File: src/rtl/mem_arbiter_rr.sv
`default_nettype none
//------------------------------------------------------------------------------
// Module   : mem_arbiter_rr
// Purpose  : Round-robin bus arbiter with a bounded hold time and a one-cycle
//            turnaround gap between owners.
// Revision : 1.0  initial release
//------------------------------------------------------------------------------
module mem_arbiter_rr #(
   parameter int N_CH     = 2,
   parameter int MAX_HOLD = 16
) (
   input  logic                     Clk,
   input  logic                     Rst,
   input  logic [N_CH-1:0]          req,
   output logic [N_CH-1:0]          grt,
   output logic [$clog2(N_CH)-1:0]  owner,
   output logic                     busy,
   output logic                     preempt
);

   localparam int OW = $clog2(N_CH);
   localparam int HW = (MAX_HOLD > 0) ? (($clog2(MAX_HOLD + 1) > 0) ? $clog2(MAX_HOLD + 1) : 1) : 1;
   localparam logic [HW-1:0] c_HOLD_LAST = (MAX_HOLD > 0) ? HW'(MAX_HOLD - 1) : {HW{1'b0}};
   localparam logic [N_CH-1:0] c_ONE = {{(N_CH-1){1'b0}}, 1'b1};

   typedef enum logic [1:0] {
      ST_IDLE    = 2'd0,
      ST_GRANT   = 2'd1,
      ST_RELEASE = 2'd2
   } state_t;

   state_t          r_state,   w_state;
   logic [N_CH-1:0] r_grt,     w_grt;
   logic [OW-1:0]   r_owner,   w_owner;
   logic [OW-1:0]   r_last,    w_last;
   logic [HW-1:0]   r_hold,    w_hold;
   logic            r_busy;
   logic            r_preempt, w_preempt;

   logic [OW-1:0]   w_winner;
   logic            w_any;
   logic            w_others;
   logic            w_own_req;

   // First requester found scanning upward from the channel after last_owner.
   function automatic logic [OW-1:0] rr_pick(input logic [N_CH-1:0] r,
                                             input logic [OW-1:0]   last);
      int   idx;
      logic found;
      rr_pick = last;
      found   = 1'b0;
      for (int k = 1; k <= N_CH; k++) begin
         idx = (int'(last) + k) % N_CH;
         if (!found && r[idx]) begin
            rr_pick = OW'(idx);
            found   = 1'b1;
         end
      end
   endfunction

   assign w_any     = |req;
   assign w_winner  = rr_pick(req, r_last);
   assign w_others  = |(req & ~r_grt);
   assign w_own_req = req[r_owner];

   always_comb begin
      w_state   = r_state;
      w_grt     = r_grt;
      w_owner   = r_owner;
      w_last    = r_last;
      w_hold    = r_hold;
      w_preempt = 1'b0;
      case (r_state)
         ST_IDLE, ST_RELEASE: begin
            if (w_any) begin
               w_state = ST_GRANT;
               w_grt   = c_ONE << w_winner;
               w_owner = w_winner;
               w_last  = w_winner;
               w_hold  = '0;
            end else begin
               w_state = ST_IDLE;
               w_grt   = '0;
            end
         end
         ST_GRANT: begin
            if (!w_own_req) begin
               w_state = ST_RELEASE;
               w_grt   = '0;
            end else if ((MAX_HOLD > 0) && (r_hold == c_HOLD_LAST) && w_others) begin
               w_state   = ST_RELEASE;
               w_grt     = '0;
               w_preempt = 1'b1;
            end else if ((MAX_HOLD > 0) && (r_hold != c_HOLD_LAST)) begin
               w_hold = r_hold + 1'b1;
            end
         end
         default: begin
            w_state = ST_IDLE;
            w_grt   = '0;
         end
      endcase
   end

   always_ff @(posedge Clk or posedge Rst) begin
      if (Rst) begin
         r_state   <= ST_IDLE;
         r_grt     <= '0;
         r_owner   <= '0;
         r_last    <= OW'(N_CH - 1);
         r_hold    <= '0;
         r_busy    <= 1'b0;
         r_preempt <= 1'b0;
      end else begin
         r_state   <= w_state;
         r_grt     <= w_grt;
         r_owner   <= w_owner;
         r_last    <= w_last;
         r_hold    <= w_hold;
         r_busy    <= |w_grt;
         r_preempt <= w_preempt;
      end
   end

   assign grt     = r_grt;
   assign owner   = r_owner;
   assign busy    = r_busy;
   assign preempt = r_preempt;

endmodule
`default_nettype wire

File: config.mk
export PLATFORM = ihp-sg13g2
export DESIGN_NAME = mem_arbiter_rr
export DESIGN_NICKNAME = d
export VERILOG_FILES = /design/src/rtl/mem_arbiter_rr.sv
export SDC_FILE = /design/constraint.sdc
export NUM_CORES = 1
export LEC_CHECK = 0
export BUFFER_PORTS_ARGS = -buffer_cell sg13g2_buf_2
export CAP_MARGIN = 25
export CORE_AREA = 25 25 88 91
export CTS_CLUSTER_SIZE = 7
export DETAILED_ROUTE_END_ITERATION = 6
export DIE_AREA = 0 0 113 116
export PLACE_DENSITY_LB_ADDON = 0.2
export SYNTH_ARGS = -nofsm -noshare
export SYNTH_HDL_FRONTEND = slang
export SYNTH_SLANG_ARGS = --single-unit
File: constraint.sdc
create_clock -name Clk -period 0.8 [get_ports Clk]
set_input_delay 0.08 -clock Clk [delete_from_list [all_inputs] [get_ports Clk]]
set_output_delay 0.08 -clock Clk [all_outputs]
set_load 0.05 [all_outputs]
==> results of run 1 <==
==> metal layers <==
metal   wire, um  track usage [%]  share of wire, %  vias to the layer above
Metal1         -                -                 -                      311
Metal2      1140             5.52                55                      244
Metal3       916             3.64                45                        2
Metal4         5                0              0.24                        0
Metal5         0                0                 0                        -
==> tightest hold or removal path: stages <==
cell and delay, ns:
buf_2 0.08, a21oi_1 0.07, a21o_1 0.07
==> kinds of logic after synthesis <==
group                  after synthesis  synth area share, %
buffers and inverters                9                 4.24
AND/OR/NAND/NOR                     27                 20.9
flip-flops                          13                 55.1
AO/OA/AOI/OAI                       22                 19.8
==> cells in the final DEF, fill, tap and decap left out, types with 4 or more instances in the layout <==
cell type,n
buf_1,16
buf_2,13
inv_1,10
dfrbpq_1,10
nor2_1,8
o21ai_1,6
a21o_1,5
a21oi_1,5
nand2_1,4
nand2b_1,4
==> timing repair <==
action                                  4_1_cts  5_1_grt
hold endpoints to repair                      0        0
gates cloned                                  0        0
setup buffers                                 4        4
pin swaps                                     2        8
gates resized for setup                       0        6
endpoints found under the setup margin        8       13
==> registers in the layout, summed over array words and instances, names as in the netlist <==
signal   count
r_last       1
r_state      2
grt          2
r_hold       5
owner        1
busy         1
preempt      1
==> power groups by stage <==
stage | Sequential [mW] | Combinational [mW] | Clock (mW)
after floorplan | 1.43 | 0.356 | 0
after global placement | 1.28 | 0.854 | 0
after detailed placement | 1.28 | 0.842 | 0
after CTS | 1.25 | 0.891 | 0.228
after global routing | 1.26 | 1.01 | 0.245
final | 1.25 | 0.910 | 0.217
==> how the worst max path moves through the flow <==
stage | depth (start not counted) | end | startpoint | slack, ns
floorplan | 4 | r_hold[0] | owner | -0.03
global placement | 4 | r_hold[2] | r_state[0] | -0.06
detailed placement | 4 | r_hold[1] | r_state[1] | -0.03
CTS | 4 | r_hold[1] | r_state[1] | -0.06
global route | 4 | r_hold[0] | r_hold[2] | -0.15
finish | 4 | r_hold[2] | owner | -0.07
==> layout make-up <==
| class | instances | area (sq um) |
|---|---|---|
| timing repair buffer | 28 | 254 |
| clock inverter | 1 | 5.44 |
| fill | 272 | 2550 |
| inverter | 9 | 49.0 |
| clock buffer | 3 | 27.2 |
| sequential | 13 | 642 |
| multi-input combinational | 49 | 484 |
==> metrics.txt, run 1 <==
status finished, violations left; failing checks negative setup slack; Fin Clk Skew around 0.0018 ns; Buf/Inv on CP 0; ys flop type dfrbpq_1; R2R Setup Slk -0.07 ns; CTS Sinks 13; HP Start req[0]; gr ovfl total 0; worst hold margin around 0.15 ns; Worst Hold End grt[1]; pins over their fanout limit 0; CP dominant cell by count o21ai_1; count leader, synth dfrbpq_1; Reg clk slew, reported paths around 0.08 ns; Longest Clk Path Bufs 2; register bit count reported by yosys 13; via count ~560; Seq pwr share 52.6%; root buffer cell buf_2; power density over the cells 1630 nW/um^2; proportion of netlist area held by the largest area contributor a little under three fifths; Pre-Repair DR Iteration Count 4; cells on worst reg2reg path 4; Worst path top cell family by delay compound AO/OA/AOI/OAI gates; ranking of synthesized cells by area dfrbpq_1, nor2_1, a21o_1; post-DP HPWL 1.58 mm; global placer's final weighted congestion roughly 0.46; initial DRC count 31; P_int 1.66 mW; full die area 13100 sq um; share of cells above drive strength 1 approximately a quarter; worst path arrival time 0.93 ns; synthesized area 1160 sq um; post-synthesis sequential area ratio 55.1%; DRC Markers 0; Worst setup SP type flop; # IOs 9; Rows 17; first-pass GRT wire length about 3.3 mm; switching fraction of total power a little under a third; Setup crit end kind flop; Worst-Skew Late Latency between 0.15 and 0.2 ns; cells after synthesis 71; Antenna Nets Post-Route 0; placed inst area about 1400 sq um; normalized max-slew margin between 90% and 100%; Die Span X about 110 um; commonest cells in the synthesized netlist dfrbpq_1, inv_1, nor2_1; Period Utilization, post-route 109%; largest net degree at the start of global routing 9; worst hold path class in -> reg; top cell type by total area after synthesis dfrbpq_1; non-filler cells, final 103; vias in the first global route 598; Mean Syn Cell Area around 16 sq um; PortBufs 8; TritonCTS clock tree done; Core Util, Final 36.5%; CTS buffer count 3; syn_nets between 70 and 80; maximum fanout along the worst path 3; min cycle time layout between 0.8 and 0.9 ns; slew at the pin closest to its max-slew limit about 0.2 ns; Overall Global Routing Usage ~2.2%; initial antenna violation count 0; Area growth, synth to finish 26.5%; max-slew violation count 0; Netlist cell types 17; vias per inst 5.41; Psw 0.721 mW; WP data required approximately 0.86 ns; hold buffers post-CTS 0; Worst R2R End r_hold[2]; design area approximately 1500 sq um; Core Region approximately 4000 sq um; max frequency ~1200 MHz; origin of the critical flop-to-flop path owner; Setup Viol. Count Final 6; Final nets 108; CP max-delay cell dfrbpq_2; P_leak around 160 nW; Diodes inserted 0; synthesis warning total 1; # placed instances 95; total power between 2 and 2.5 mW; Worst Slack Setup Final -0.0689 ns; Max VDD drop 6550 uV; max incr delay on CP around 0.21 ns; combinational share of power a little under two fifths; RSZ-0062 raised after global routing true; drt wl/cell between 15 and 20 um; routed wire length ~2 mm; endpoints failing hold 0; crit path kind reg -> reg; Max-Cap Viols 0; CP cell instances nand2b_1, a21o_1, o21ai_1, o21ai_1; Worst Hold Depth 3; Die Y 116 um; Setup TNS Final -0.193 ns; Taps Inserted 0; Clock power frac 9.1%; H-tree Lvls 1; Starting Density between 20% and 30%; Setup Slack @ Placement -0.0327 ns
Power figures use the tool's default switching activity.
==> run 2: changes to the inputs <==
==> constraint.sdc (replaced) <==
create_clock -name Clk -period 1.1 [get_ports Clk]
set_input_delay 0.11 -clock Clk [delete_from_list [all_inputs] [get_ports Clk]]
set_output_delay 0.11 -clock Clk [all_outputs]
set_load 0.05 [all_outputs]
==> run 2 against run 1 <==
  * The flow now finishes without violations
  * Setup slack better by 0.24 ns
  * Clock skew is 0.0013 ns lower
  * Global-route usage is 0.23 points higher
  * Worst hold slack better by 0.025 ns
  * Sequential share of layout area is 6.2 points higher
  * Clock power is 25% lower
  * Via count is 8.6% lower
  * Critical path type unchanged
  * Critical endpoint is now grt[1]
  * Largest cell class unchanged
  * Largest power group unchanged
==> metrics.txt, run 2 (synthesis gave the netlist of run 1 again) <==
slew at the pin closest to its max-slew limit 0.230 ns (+0.0348 ns); status finished clean; initial DRC count 21 (-32%); CTS Sinks 13 (unchanged); Overall Global Routing Usage 2.48% (+0.23 points); Post-CTS Setup Bufs 0 (-4); Worst-Skew Late Latency 0.18 ns (about the same); largest net degree at the start of global routing 9 (unchanged); vias in the first global route 580 (-3.0%); Max-Cap Viols 0 (unchanged); via count 509 (-8.6%); PortBufs 8 (unchanged); worst path arrival time 1.01 ns (+0.08 ns); Diodes inserted 0 (unchanged); vias per inst 6.06 (+12%); max frequency 1070 MHz (-6.7%); TritonCTS clock tree done; Setup TNS Final 0 ns (+0.193 ns); Seq pwr share 59.5% (+6.9 points); WP data required 1.18 ns (+0.32 ns); switching fraction of total power 30.8% (+0.46 points); min cycle time layout 0.931 ns (+0.0622 ns); CTS buffer count 3 (unchanged); power density over the cells 1240 nW/um^2 (-24%); commonest non-fill, non-tap cell in the layout dfrbpq_1; Die Span X 113 um (unchanged); normalized max-slew margin 90.8% (-1.4 points); drt wl/cell 23.8 um (+19%); Max VDD drop 6660 uV (+1.7%); Longest Clk Path Bufs 2 (unchanged); design area 1270 sq um (-13%); maximum fanout along the worst path 5 (+2); H-tree Lvls 1 (unchanged); # placed instances 80 (-16%); non-filler cells, final 84 (-18%); post-DP HPWL 1.52 mm (-3.9%); # IOs 9 (unchanged); Core Region 4010 sq um (unchanged); pins over their fanout limit 0 (unchanged); Pre-Repair DR Iteration Count 3 (-1); first-pass GRT wire length 3.45 mm (+3.9%); Psw 0.483 mW (-33%); Area growth, synth to finish 9.89%; Taps Inserted 0 (unchanged); share of cells above drive strength 1 17.9% (-6.4 points); DRC Markers 0 (unchanged); P_int 1.09 mW (-35%); global placer's final weighted congestion 0.458 (-1.4%); placed inst area 1240 sq um (-10%); hold buffers post-CTS 0 (unchanged); Fin Clk Skew 0.000513 ns (-0.00132 ns); Setup Viol. Count Final 0 (-6); crit path kind reg -> reg; Die Y 116 um (unchanged); combinational share of power 30.1% (-8.1 points); full die area 13100 sq um (unchanged); P_leak 175 nW (+7.8%); endpoints failing hold 0 (unchanged); RSZ-0062 raised after global routing false; Rows 17 (unchanged); Starting Density 28.8% (unchanged); initial antenna violation count 0 (unchanged); Final nets 89 (-18%); Clock power frac 10.3% (+1.2 points); gr ovfl total 0 (unchanged); Top reg by flops r_hold; post-CTS resize count 0 (unchanged); Antenna Nets Post-Route 0 (unchanged); max FFs per register 5 (unchanged); Period Utilization, post-route 84.6% (-24 points); Setup crit end kind flop; routed wire length 2.00 mm (-2.8%); worst hold path class in -> reg; root buffer cell buf_2; Reg clk slew, reported paths 0.08 ns (about the same); Worst setup SP type flop; max-slew violation count 0 (unchanged); most frequent cells in the layout dfrbpq_1, buf_2, inv_1
## run 2: layer usage
metal | track usage [%] | vias to the layer above | wire length, um
Metal1 | - | 272 | -
Metal2 | 5.34 | 234 | 1020
Metal3 | 4.62 | 3 | 962
Metal4 | 0 | 0 | 17
Metal5 | 0 | - | 0
## run 2: area by class of cell
class                   count  area (sq um)
fillers                   270          2740
flip-flops and latches     13           637
clock buffers               3          27.2
clock inverters             1          5.44
inverters                   9          49.0
repair buffers              9          81.6
multi-input cells          49           470
## run 2: power groups by stage
stage	Sequential, mW	Clock (mW)	Combinational [mW]
floorplan	1.03	0	0.260
global placement	0.948	0	0.474
detailed placement	0.951	0	0.479
CTS	0.936	0.165	0.481
global route	0.956	0.189	0.530
finish	0.934	0.162	0.473
## run 2: final timing paths
kind	startpoint	to	slack, ns	cells after the start
setup / recovery	r_hold[2]	grt[1]	0.17	4
hold / removal	req[0]	grt[1]	0.17	3
setup reg to reg	r_hold[2]	grt[1]	0.17	4
hold reg to reg	r_hold[4]	r_hold[4]	0.31	2
max in group asynchronous	Rst	busy	0.64	3
min in group asynchronous	Rst	r_hold[3]	0.25	2
## run 2: metrics by stage
| stage | utilization [%] | hold slack, ns | worst slack (ns) | power [mW] |
|---|---|---|---|---|
| final | 31.7 | 0.172 | 0.169 | 1.57 |
| after global routing | 31.7 | 0.164 | 0.0525 | 1.68 |
| after CTS | 31.7 | 0.168 | 0.169 | 1.58 |
| after detailed placement | 30.9 | 0.295 | 0.196 | 1.43 |
| after global placement | 30.9 | 0.299 | 0.164 | 1.42 |
| after floorplan | - | 0.258 | 0.182 | 1.29 |
## run 2: critical path, cell delays in order, from the launching register on
cell and delay (ns):
dfrbpq_1 0.25, nand3_1 0.16, nor3_2 0.15, a21oi_2 0.13, a21o_1 0.14
==> run 3: changes to the inputs <==
--- a/config.mk
+++ b/config.mk
@@ -5,6 +5,7 @@
 export SDC_FILE = /design/constraint.sdc
 export NUM_CORES = 1
 export LEC_CHECK = 0
+export ABC_AREA = 1
 export BUFFER_PORTS_ARGS = -buffer_cell sg13g2_buf_2
 export CAP_MARGIN = 25
 export CORE_AREA = 25 25 88 91
==> constraint.sdc (replaced) <==
create_clock -name Clk -period 0.8 [get_ports Clk]
set_input_delay 0.08 -clock Clk [delete_from_list [all_inputs] [get_ports Clk]]
set_output_delay 0.08 -clock Clk [all_outputs]
set_load 0.05 [all_outputs]
==> run 3 against run 2 <==
  * The run now ends with negative setup slack unresolved
  * Largest cell class unchanged
  * Critical path depth grew 4
  * Sequential share of layout area decreased by 5.0 points
  * Highest routed layer is now Metal3
  * First-iteration DRC count grew 14%
  * Flip-flop and latch count unchanged
  * Global-route usage decreased by 0.26 points
  * Critical endpoint is now r_hold[3]
  * Cell count is 25% higher
  * Critical path type unchanged
==> metrics.txt, run 3 <==
status finished, violations left; failing checks negative setup slack; Setup Slack @ Placement -0.0518 ns (-0.248 ns); routed wire length 2.01 mm (+0.25%); origin of the critical flop-to-flop path r_hold[0]; register bit count reported by yosys 13 (unchanged); crit path kind reg -> reg; Area growth, synth to finish 25.5%; worst hold path class in -> reg; Starting Density 28.6% (-0.23 points); H-tree Lvls 1 (unchanged); worst hold margin 0.184 ns (+0.0122 ns); Final nets 110 (+24%); via count 516 (+1.4%); post-synthesis sequential area ratio 55.5% (+0.43 points); Period Utilization, post-route 105% (+21 points); initial antenna violation count 0 (unchanged); CTS buffer count 3 (unchanged); normalized max-slew margin 92.1% (+1.2 points); busiest grt layer Metal2; P_leak 163 nW (-6.9%); vias in the first global route 544 (-6.2%); hold buffers post-CTS 0 (unchanged); max FFs per register 5 (unchanged); # IOs 9 (unchanged); Core Util, Final 35.9% (+4.2 points); endpoints failing hold 0 (unchanged); proportion of netlist area held by the largest area contributor 55.5% (+0.43 points); WP data required 0.85 ns (-0.33 ns); vias per inst 4.91 (-19%); top cell type by total area after synthesis dfrbpq_1; Die Span X 113 um (unchanged); Worst R2R End r_hold[3]; origin of the worst setup path r_hold[0]; ranking of synthesized cells by area dfrbpq_1, nand2_1, inv_1; Sequential Area 650 sq um (+2.0%); total power 2.38 mW (+52%); GRT Metal2 Usage 5.27% (-0.070 points); Netlist cell types 16 (-1); Setup TNS Final -0.170 ns (-0.170 ns); Multi-input gate area 450 sq um (-4.2%); global placer's final weighted congestion 0.461 (+0.72%); worst path arrival time 0.89 ns (-0.12 ns); Reg clk slew, reported paths 0.08 ns (about the same); Overall Global Routing Usage 2.22% (-0.26 points); Setup crit end kind flop; cells on worst reg2reg path 8 (+4); Worst setup SP type flop; Rows 17 (unchanged); share of cells above drive strength 1 40.0% (+22 points); DRC Markers 0 (unchanged); cells after synthesis 75 (+5.6%); synthesis warning total 1 (unchanged); Top reg by flops r_hold; initial DRC count 24 (+14%); first-pass GRT wire length 3.10 mm (-10%); Antenna Nets Post-Route 0 (unchanged); Diodes inserted 0 (unchanged); crit path capture r_hold[3]; Worst-Skew Late Latency 0.17 ns (about the same); Pre-Repair DR Iteration Count 3 (unchanged); PortBufs 8 (unchanged); full die area 13100 sq um (unchanged); ys flop type dfrbpq_1; maximum fanout along the worst path 5 (unchanged); root buffer cell buf_2; post-DP HPWL 1.52 mm (about the same); Max VDD drop 8600 uV (+29%); wl on Metal2 1.19 mm (+16%); Setup Viol. Count Final 7 (+7); synthesized area 1150 sq um (-0.78%); RSZ-0062 raised after global routing true; Metal4 Usage GRT 0% (unchanged); Metal4 WL 0 um (-100%); commonest non-fill, non-tap cell in the layout buf_1; most frequent cells in the layout buf_1, buf_2, inv_1; Layout fillers 280 (+3.7%); Metal3 Usage GRT 3.75% (-0.87 points); Worst Slack Setup Final -0.0429 ns (-0.212 ns); Fin Clk Skew 0.00680 ns (+0.00629 ns); gr ovfl total 0 (unchanged); slew at the pin closest to its max-slew limit 0.199 ns (-0.0309 ns); Mean Syn Cell Area 15.3 sq um (-6.1%); Taps Inserted 0 (unchanged); syn_nets 79 (+5.3%); Longest Clk Path Bufs 2 (unchanged); TritonCTS clock tree done; Metal3 wire len 815 um (-15%); R2R Setup Slk -0.04 ns (-0.21 ns); max frequency 1190 MHz (+10%); Max-Cap Viols 0 (unchanged); CTS Sinks 13 (unchanged); commonest cells in the synthesized netlist nand2_1, inv_1, dfrbpq_1; largest net degree at the start of global routing 8 (-1); pins over their fanout limit 0 (unchanged); drt wl/cell 19.1 um (-20%); min cycle time layout 0.843 ns (-0.0882 ns); Die Y 116 um (unchanged); count leader, synth nand2_1; max-slew violation count 0 (unchanged); power density over the cells 1650 nW/um^2 (+34%); Core Region 4010 sq um (unchanged)
==> run 3: cell count changes after synthesis, sizes merged, moves of 2 or more <==
cell,previous run,this run
nand2,4,20
inv,9,16
nor2,9,3
a21o,5,0
a22oi,3,0
nand2b,5,2
nor2b,1,4
or2,3,0
and3,2,0
nand3,1,3
==> run 3: cell type report <==
type                            instances  share of cell area [%]
Sequential cell                        13                    45.1
Multi-Input combinational cell         46                    31.3
Timing Repair Buffer                   26                    14.4
Inverter                               16                    6.94
Clock buffer                            3                    1.89
Clock inverter                          1                   0.378
==> run 3: report_power, final <==
| group | internal [mW] | switching [mW] | total [mW] |
|---|---|---|---|
| Clock | 0.0793 | 0.132 | 0.212 |
| Combinational | 0.325 | 0.541 | 0.866 |
| Sequential | 1.22 | 0.0827 | 1.30 |
==> run 3: critical path: stages, from the launching register on <==
cell and delay, ns:
dfrbpq_2 0.21, nand2_2 0.06, nor3_2 0.12, nand2_2 0.08, nand2_2 0.04, nand2_2 0.09
inv_4 0.06, nand2_2 0.04, o21ai_1 0.04
==> run 3: repair_timing <==
action	in CTS	in global routing
endpoints found under the setup margin	10	11
resized for setup	5	6
setup buffers	2	1
==> run 3: metal layers <==
| layer | vias up | part of all wire, % |
|---|---|---|
| Metal2 | 217 | 59 |
| Metal3 | 0 | 41 |
| Metal1 | 299 | - |
| Metal5 | - | 0 |
| Metal4 | 0 | 0 |
==> run 3: how the worst min path moves through the flow <==
stage	startpoint	end	slack [ns]	cells past startpoint
final	req[1]	r_last	0.18	4
after global routing	req[1]	r_last	0.19	4
after CTS	req[1]	r_last	0.18	4
after detailed placement	r_last	r_last	0.31	2
after global placement	r_last	r_last	0.30	2
after floorplan	req[1]	r_last	0.26	3
==> run 3: kinds of logic (layout without fill, tap and decap cells) <==
kind of cell,after synthesis,after routing,share of synthesized area (%)
AO/OA/AOI/OAI,12,12,9.97
XOR/XNOR,1,1,1.27
buffers and inverters,16,46,8.07
AND/OR/NAND/NOR,33,33,25.2
flip-flops,13,13,55.5
==> run 3: stage by stage <==
| stage | area (sq um) | instances |
|---|---|---|
| 3_5_place_dp | 1350 | 98 |
| 3_3_place_gp | 1350 | 98 |
| 6_report | 1440 | 105 |
| 2_1_floorplan | 1170 | 75 |
| 5_1_grt | 1440 | 105 |
| 4_1_cts | 1410 | 104 |
